$ cat src/rtl/loop_replay_reader_pkg.sv
// Shared loop-buffer definitions used by both the loop detector (writer)
// and the replay reader.
//   state_t      : reader FSM encoding (IDLE=0, FILL=1, REPLAY=2, EXIT=3)
//   NOP_INSTR    : instruction word shown whenever no replay entry is valid
//   XLEN_DEFAULT : default PC / instruction width
package loop_replay_reader_pkg;

    localparam int          XLEN_DEFAULT = 32;
    localparam logic [31:0] NOP_INSTR    = 32'h0000_0013;

    typedef enum logic [1:0] {
        IDLE   = 2'd0,
        FILL   = 2'd1,
        REPLAY = 2'd2,
        EXIT   = 2'd3
    } state_t;

endpackage

$ cat src/rtl/loop_body_mem.sv
// Loop-body storage: DEPTH x W register array.
//   clk   : rising-edge clock
//   we    : write enable, one entry per cycle
//   waddr : write slot
//   wdata : packed {pc, instruction}
//   raddr : read slot (asynchronous read)
//   rdata : contents of slot raddr
// Contents are not reset; the reader only reads slots it has written.
module loop_body_mem #(
    parameter int DEPTH = 8,
    parameter int W     = 64,
    parameter int AW    = $clog2(DEPTH)
) (
    input  logic          clk,
    input  logic          we,
    input  logic [AW-1:0] waddr,
    input  logic [W-1:0]  wdata,
    input  logic [AW-1:0] raddr,
    output logic [W-1:0]  rdata
);

    logic [W-1:0] mem [DEPTH];

    always_ff @(posedge clk) begin
        if (we) begin
            mem[waddr] <= wdata;
        end
    end

    assign rdata = mem[raddr];

endmodule

$ cat src/rtl/loop_replay_reader.sv
// Read side of the loop buffer. Captures a loop body pushed by the loop
// detector, replays it cyclically into IF/ID while fetch is blocked, and on
// a loop-exit mispredict flushes and redirects fetch to the fall-through PC.
//   clk, reset       : clock, synchronous active-low reset
//   wr_valid/wr_pc/wr_instr/wr_last/wr_ready : body write handshake
//   bubble_idex      : downstream stall, holds the replay output
//   mispredict       : loop exit resolved, ends replay
//   active           : replay in progress (fetch blocked)
//   out_valid/out_pc/out_instruction : replayed entry (NOP when invalid)
//   flush/new_pc     : one-cycle redirect at replay exit
//   overflow         : one-cycle pulse when a body longer than DEPTH is dropped
//   state            : current FSM state, for debug and checkers
//
// Handshake: an entry transfers on every rising edge where wr_valid and
// wr_ready are both 1; the writer holds wr_valid and its data until then.
module loop_replay_reader
    import loop_replay_reader_pkg::*;
#(
    parameter int DEPTH = 8,
    parameter int XLEN  = XLEN_DEFAULT
) (
    input  logic            clk,
    input  logic            reset,
    input  logic            wr_valid,
    input  logic [XLEN-1:0] wr_pc,
    input  logic [XLEN-1:0] wr_instr,
    input  logic            wr_last,
    output logic            wr_ready,
    input  logic            bubble_idex,
    input  logic            mispredict,
    output logic            active,
    output logic            out_valid,
    output logic [XLEN-1:0] out_pc,
    output logic [XLEN-1:0] out_instruction,
    output logic            flush,
    output logic [XLEN-1:0] new_pc,
    output logic            overflow,
    output state_t          state
);

    localparam int AW = $clog2(DEPTH);

    state_t          state_q, state_next;
    logic [AW-1:0]   wr_cnt_q, wr_cnt_next;
    logic [AW-1:0]   rd_ptr_q, rd_ptr_next;
    logic [AW:0]     len_q, len_next;
    logic [XLEN-1:0] last_pc_q, last_pc_next;

    logic            wr_ready_next, active_next, out_valid_next;
    logic            flush_next, overflow_next;
    logic [XLEN-1:0] out_pc_next, out_instr_next, new_pc_next;

    logic              accept, mem_we, load_from_wr, load_from_mem;
    logic [2*XLEN-1:0] rdata;

    loop_body_mem #(
        .DEPTH (DEPTH),
        .W     (2 * XLEN),
        .AW    (AW)
    ) u_mem (
        .clk   (clk),
        .we    (mem_we),
        .waddr (wr_cnt_q),
        .wdata ({wr_pc, wr_instr}),
        .raddr (rd_ptr_next),
        .rdata (rdata)
    );

    always_comb begin
        state_next     = state_q;
        wr_cnt_next    = wr_cnt_q;
        rd_ptr_next    = rd_ptr_q;
        len_next       = len_q;
        last_pc_next   = last_pc_q;
        flush_next     = 1'b0;
        new_pc_next    = '0;
        overflow_next  = 1'b0;
        mem_we         = 1'b0;
        load_from_wr   = 1'b0;
        load_from_mem  = 1'b0;
        accept         = wr_valid & wr_ready;

        case (state_q)
            IDLE: begin
                if (accept) begin
                    mem_we       = 1'b1;
                    len_next     = (AW+1)'(1);
                    last_pc_next = wr_pc;
                    if (wr_last) begin
                        // Single-entry loop: slot 0 is written this very
                        // edge, so show the write data instead of memory.
                        state_next   = REPLAY;
                        wr_cnt_next  = '0;
                        rd_ptr_next  = '0;
                        load_from_wr = 1'b1;
                    end else begin
                        state_next  = FILL;
                        wr_cnt_next = AW'(1);
                    end
                end
            end
            FILL: begin
                if (mispredict) begin
                    state_next  = IDLE;
                    wr_cnt_next = '0;
                end else if (accept) begin
                    mem_we = 1'b1;
                    if (wr_last) begin
                        state_next    = REPLAY;
                        len_next      = {1'b0, wr_cnt_q} + (AW+1)'(1);
                        last_pc_next  = wr_pc;
                        wr_cnt_next   = '0;
                        rd_ptr_next   = '0;
                        load_from_mem = 1'b1;
                    end else if (wr_cnt_q == AW'(DEPTH - 1)) begin
                        state_next    = IDLE;
                        wr_cnt_next   = '0;
                        overflow_next = 1'b1;
                    end else begin
                        wr_cnt_next = wr_cnt_q + AW'(1);
                    end
                end
            end
            REPLAY: begin
                if (mispredict) begin
                    state_next  = EXIT;
                    flush_next  = 1'b1;
                    new_pc_next = last_pc_q + XLEN'(4);
                end else begin
                    // A stall re-reads the same slot, which holds the output.
                    load_from_mem = 1'b1;
                    if (!bubble_idex) begin
                        rd_ptr_next = ({1'b0, rd_ptr_q} == len_q - (AW+1)'(1))
                                      ? '0 : rd_ptr_q + AW'(1);
                    end
                end
            end
            EXIT: begin
                state_next = IDLE;
            end
            default: begin
                state_next = IDLE;
            end
        endcase

        out_valid_next = 1'b0;
        out_pc_next    = '0;
        out_instr_next = XLEN'(NOP_INSTR);
        if (load_from_wr) begin
            out_valid_next = 1'b1;
            out_pc_next    = wr_pc;
            out_instr_next = wr_instr;
        end else if (load_from_mem) begin
            out_valid_next = 1'b1;
            out_pc_next    = rdata[2*XLEN-1:XLEN];
            out_instr_next = rdata[XLEN-1:0];
        end

        wr_ready_next = (state_next == IDLE) || (state_next == FILL);
        active_next   = (state_next == REPLAY) || (state_next == EXIT);
    end

    always_ff @(posedge clk) begin
        if (!reset) begin
            state_q         <= IDLE;
            wr_cnt_q        <= '0;
            rd_ptr_q        <= '0;
            len_q           <= '0;
            last_pc_q       <= '0;
            wr_ready        <= 1'b1;
            active          <= 1'b0;
            out_valid       <= 1'b0;
            out_pc          <= '0;
            out_instruction <= XLEN'(NOP_INSTR);
            flush           <= 1'b0;
            new_pc          <= '0;
            overflow        <= 1'b0;
        end else begin
            state_q         <= state_next;
            wr_cnt_q        <= wr_cnt_next;
            rd_ptr_q        <= rd_ptr_next;
            len_q           <= len_next;
            last_pc_q       <= last_pc_next;
            wr_ready        <= wr_ready_next;
            active          <= active_next;
            out_valid       <= out_valid_next;
            out_pc          <= out_pc_next;
            out_instruction <= out_instr_next;
            flush           <= flush_next;
            new_pc          <= new_pc_next;
            overflow        <= overflow_next;
        end
    end

    assign state = state_q;

endmodule

$ cat config.mk
export PLATFORM = ihp-sg13g2
export DESIGN_NAME = loop_replay_reader
export DESIGN_NICKNAME = d
export VERILOG_FILES = /design/src/rtl/loop_replay_reader_pkg.sv /design/src/rtl/loop_body_mem.sv /design/src/rtl/loop_replay_reader.sv
export SDC_FILE = /design/constraint.sdc
export NUM_CORES = 1
export LEC_CHECK = 0
export CORE_MARGIN = 20
export CORE_UTILIZATION = 30
export DETAILED_ROUTE_END_ITERATION = 16
export DONT_BUFFER_PORTS = 1
export PLACE_DENSITY = 0.43
export SKIP_CTS_REPAIR_TIMING = 1
export SLEW_MARGIN = 20
export SYNTH_ARGS = -nofsm -noshare
export SYNTH_HDL_FRONTEND = slang
export SYNTH_HIERARCHICAL = 1
export SYNTH_SLANG_ARGS = --single-unit
export TNS_END_PERCENT = 1
$ cat constraint.sdc
create_clock -name clk -period 3.5 [get_ports clk]
set_input_delay 0.7 -clock clk [delete_from_list [all_inputs] [get_ports clk]]
set_output_delay 0.7 -clock clk [all_outputs]
set_load 0.02 [all_outputs]
# == Word-level counts from Yosys, hierarchy flattened ==
# Memory sizes are Yosys's and may differ from the RTL's.
# Cells that the tools add are included.
# word_totals
input_bits,70
memories,1
ramBits,512
register_bits,145
# mem_list
name,depth,word_bits,rd,rd_clocked_by_memory_dff,write_ports,line_no,source
u_mem.mem,8,64,1,0,1,loop_body_mem.sv:22,logic [W-1:0] mem [DEPTH];
# op_classes
reduce_logical,10
bitwise_logic,4
n_eq_ne,13
muxes,51
addsub,5
# ops
op,count
2-to-1 mux 32 bit,8
one-hot mux 32 bit (2 select lines),1
2-to-1 mux 3 bit,11
"adder 32 x 3 -> 32 bit, second input constant",1
2-to-1 mux 4 bit,4
2-to-1 mux 1 bit,14
2-to-1 mux 2 bit,7
one-hot mux 3 bit (3 select lines),1
"equality test 2 bit, second input constant",4
"!= test 2 bit, second input constant",4
one-hot mux 2 bit (4 select lines),1
one-hot mux 4 bit (2 select lines),1
"adder 3 x 1 -> 3 bit, second input constant",2
one-hot mux 3 bit (2 select lines),1
AND reduction 3 bit,2
AND reduction 5 bit,1
OR reduction 5 bit,1
"adder 3 x 1 -> 4 bit, second input constant",1
"equality test 2 x 1 -> 1 bit, second input constant",2
equality test 3 x 4 -> 1 bit,1
logical NOT 2 bit,2
one-hot mux 1 bit (2 select lines),2
"subtractor 4 x 1 -> 4 bit, second input constant",1
"equality test 3 bit, second input constant",1
6 further kinds,9

# == Longest topological paths before layout ==
# An unclocked memory read counts as a cell.
# logic_depth
depth_word,9
depth_mapped,13
depth_no_buf,9

# == By module ==
# Netlist, hierarchy kept.
# by_module_without_submodules
mod,cells_each,seq_area_each_um2,area_per_inst_um2,n_inst
loop_body_mem,1388,25082.3,43632.7,1
loop_replay_reader,653,7054.4,11758.6,1

# == Least setup slack after synthesis ==
# OpenSTA, ideal clock, no wires.
# synth_timing
path_type,input-to-reg
startpoint,in mispredict
endpoint,reg out_instruction[0]
stages,13
path_slack_ps,1259
required_time_ps,3374
t_arrival_ps,2116
path_cell_list,buf_2 nor2_1 nand3b_1 a221oi_1 nor4_1 a21o_1 buf_8 buf_8 buf_8 mux4_1 mux2_1 nor3_1 o21ai_1
# synth_between
elab_chain_cells,5
# synth_rtl
item,line_no,source
from (decl),loop_replay_reader.sv:30,"input logic mispredict,"
2-to-1 mux 3 bit (on tied branches),"loop_replay_reader.sv:125, loop_replay_reader.sv:103",
one-hot mux 3 bit (3 select lines) *,loop_replay_reader.sv:83,case (state_q)
net rd_ptr_next[2],loop_replay_reader.sv:45,"logic [AW-1:0] rd_ptr_q, rd_ptr_next;"
memory read (8 x 64 bit) *,n/a,
net rdata[0],loop_replay_reader.sv:54,logic [2*XLEN-1:0] rdata;
2-to-1 mux 32 bit *,loop_replay_reader.sv:153,end else if (load_from_mem) begin
2-to-1 mux 32 bit *,loop_replay_reader.sv:149,if (load_from_wr) begin
to (signal assigned),loop_replay_reader.sv:174,out_instruction <= XLEN'(NOP_INSTR);
to (signal assigned),loop_replay_reader.sv:188,out_instruction <= out_instr_next;
to (decl),loop_replay_reader.sv:34,"output logic [XLEN-1:0] out_instruction,"
# Mark *: on every way through the listed nets, which the timed path passes. The rest lies on a longest branch.
# A chain may end at the register's enable or synchronous reset.

==> summary.md <==
| Metric | Value |
|---|---|
| Routed len/inst | `39.0 µm` |
| Minimum clock period | `~2.5 ns` |
| Placer Congestion | `0.489` |
| Skew final | `between 0.008 and 0.009 ns` |
| Commonest cells post-synth | `dfrbpq_1 (656), mux2_1 (574), mux4_1 (128), nor2_1 (101), buf_1 (95)` |
| Area fraction of the dominant cell type after synthesis | `58.0%` |
| Pwr Density | `~310 nW/µm²` |
| Initial antenna violation count | `1` |
| Switching Fraction | `~16%` |
| Hold Path Class | `reg -> reg` |
| Post-synthesis sequential area ratio | `58.0%` |
| FF+latch count, synth | `656` |
| PortBufs | `0` |
| Slowest cell on crit path | `nand3_1` |
| Simple-gate share of the synthesized area | `under 10%` |
| H-Tree Depth | `4` |
| Fmax | `395 MHz` |
| DRC Markers | `0` |
| Sequential power share | `57.2%` |
| Int Power | `roughly 16 mW` |
| Ys flop type | `dfrbpq_1` |
| Clock buffer depth | `3` |
| RSZ-0062 raised after global routing | `false` |
| Largest family of logic cells by synthesized area | `multiplexers` |
| Crit path cell chain | `buf_1, nand3b_1, nor2b_1, nand3_1, buf_4, buf_1, mux2_1` |
| GR Util All Layers | `between 6 and 7%` |
| Largest net degree at the start of global routing | `17` |
| First-pass GRT wire length | `roughly 160 mm` |
| Core area | `182000 µm²` |
| Peak VDD IR | `~5500 µV` |
| Cells after Synth | `a little over 2000` |
| Routed Antenna Nets | `0` |
| Via count | `16600` |
| Fin crit share | `about 72%` |
| Total clock sinks | `roughly 660` |
| Die area | `about 220000 µm²` |
| CTS Buf Count | `between 90 and 100` |
| Worst-Margin Slew | `0.793 ns` |
| Skew-Pair Late Insertion Delay | `0.35 ns` |
| Via density | `between 5 and 6` |
| Max-fanout violation count | `1` |
| Most common cell in the netlist | `dfrbpq_1` |
| Mapped cell area | `55400 µm²` |
| Mux contribution to synthesized area | `between 20% and 30%` |
| Critical Path Max Stage Delay | `just over 0.6 ns` |
| Clk pwr share | `a little over a third` |
| Nature of the critical path startpoint | `flip-flop` |
| WP data arrival | `2.76 ns` |
| Static leakage | `approximately 8000 nW` |
| Worst slew margin | `68.4%` |
| Share of cells above drive strength 1 | `6.72%` |
| Total negative slack | `0 ns` |
| Well Taps | `0` |
| DRT iter0 DRCs | `520` |
| CP max FO | `8` |
| XOR/XNOR Fraction of Synth Area | `0.708%` |
| WL final | `approximately 110 mm` |
| CTS tree | `built` |
| Failing checks | `max-fanout violations` |
| Final nets | `around 2900` |
| Final WS setup | `between 0.9 and 1 ns` |
| # rows | `about 110` |
| Number of global-route vias before repair | `roughly 19000` |
| DR pass1 iterations | `4` |
| Initial core utilization | `30.5%` |
| P_sw | `around 3 mW` |
| WP data required | `roughly 3.7 ns` |
| Root buffer cell | `buf_16` |
| Final Hold Viols | `0` |
| Yosys synthesis warning count | `4` |
| Total gr overflow | `0` |
| Pre-CTS WS | `around 0.56 ns` |
| Die X | `around 470 µm` |
| Syn avg cell area | `about 27 µm²` |
| Die height | `470 µm` |
| DP HPWL | `between 70 and 80 mm` |
| Ranking of synthesized cells by area | `dfrbpq_1 (58%), mux2_1 (19%), mux4_1 (8.8%), buf_16 (2.5%), buf_8 (1.7%)` |
| Comb pwr share | `between 6 and 7%` |
| Synth unique cells | `39` |
| Outcome | `finished, violations left` |
| Placement Cell Area | `58300 µm²` |
| Critical setup path kind | `reg -> reg` |
| CP Capture Type | `flip-flop` |
| Diode count | `0` |
| # IOs | `roughly 170` |
| Compound-Gate Fraction of Synth Area | `under 10%` |
| FILL cells | `about 11000` |
| Cell area after layout | `63400 µm²` |
| Worst-path clk slew | `roughly 0.030 ns` |
| Area leader, netlist | `dfrbpq_1` |
| R2R Setup Slk | `approximately 0.97 ns` |
| MaxCap Viol Count | `0` |
| Area Overhead vs Synth | `14.5%` |
| Final setup vio count | `0` |
| Top cell by count, worst path | `buf_1` |
| Pins Over Slew Limit | `0` |
-- routing by layer --
layer / vias to the layer above / routed length (µm) / GRT usage, % / share of wire, %
Metal3: 109 / 53100 / 11.4 / 49
Metal2: 7637 / 55200 / 14.3 / 51
Metal1: 8859 / - / - / -
Metal5: - / 28 / 0 / 0.026
Metal4: 3 / 782 / 0 / 0.72
-- path summary, 6_finish.rpt --
check                                               start                         to  depth (start not counted)
worst max-delay path                    active$_SDFF_PN0_  u_mem/mem[1][0]$_DFFE_PP_                          7
worst min-delay path            last_pc_q[1]$_SDFFE_PN0P_  last_pc_q[1]$_SDFFE_PN0P_                          2
worst max register to register          active$_SDFF_PN0_  u_mem/mem[1][0]$_DFFE_PP_                          7
worst min register to register  last_pc_q[1]$_SDFFE_PN0P_  last_pc_q[1]$_SDFFE_PN0P_                          2
-- flip-flops by register name (all words and copies together) (netlist names) --
signal and cells:
active 1, flush 1, last_pc_q 32, len_q 4, new_pc 32, out_instruction 32
out_pc 32, out_valid 1, overflow 1, rd_ptr_q 3, state 1, u_mem/mem 512
wr_cnt_q 3, wr_ready 1
-- power groups by stage --
stage	registers [mW]	logic (mW)	clock network, mW
floorplan	11.1	1.15	0
global placement	11.2	1.24	0
detailed placement	11.2	1.24	0
CTS	11.1	1.25	7.18
global route	11.2	1.37	7.46
finish	11.1	1.24	7.07
-- placed cells by master, fill, tap and decap left out, types with 2 or more instances in the layout --
cell type	Yosys	layout
a21o_1	6	6
a21oi_1	47	47
a22oi_1	62	62
and2_1	8	8
and3_1	4	4
and4_1	3	3
buf_1	95	144
buf_16	31	113
buf_2	23	38
buf_4	22	10
buf_8	41	9
dfrbpq_1	656	656
inv_1	10	10
mux2_1	574	574
mux2_2	4	4
mux4_1	128	128
nand2_1	93	93
nand2b_1	9	9
nand2b_2	3	3
nand3_1	15	15
nand3b_1	3	3
nand4_1	14	14
nor2_1	101	101
nor2_2	6	6
nor2b_1	8	8
nor3_1	9	9
nor3_2	2	2
nor4_1	3	3
o21ai_1	20	20
or3_1	4	4
or4_1	3	3
tiehi	2	656
xnor2_1	11	11
xor2_1	16	16
-- stage by stage --
stage          hold WS (ns)  power (mW)  cells  utilization [%]
3_5_place_dp          0.297        12.5   2684             32.1
2_1_floorplan         0.255        12.3   2695                -
6_report              0.298        19.4   2797             34.9
5_1_grt               0.322        20.0   2797             34.9
3_3_place_gp          0.288        12.4   2684             32.1
4_1_cts               0.304        19.6   2797             34.9
-- worst max-delay path, delay by kind of cell (launching register included) --
kind | cells | cell delay [ns]
AND/OR/NAND/NOR | 3 | 1.16
buffers and inverters | 3 | 0.68
flip-flops | 1 | 0.37
multiplexers | 1 | 0.18
-- cell type report --
type	count	area (µm²)	share of cell area, %
Clock buffer	113	5130	8.08
Inverter	10	54.4	0.0858
Multi-Input combinational cell	1161	19600	30.9
Sequential cell	656	32100	50.7
Tie cell	656	4760	7.51
Timing Repair Buffer	201	1750	2.75
-- cell families after synthesis --
kind of cell	after synthesis
buffers and inverters	222
other	2
muxes	706
DFF	656
and+or+nand+nor	292
AOI/OAI and AO/OA	136
xor gates and xnor gates	27
Note: power is estimated with default switching activity, not from simulation.
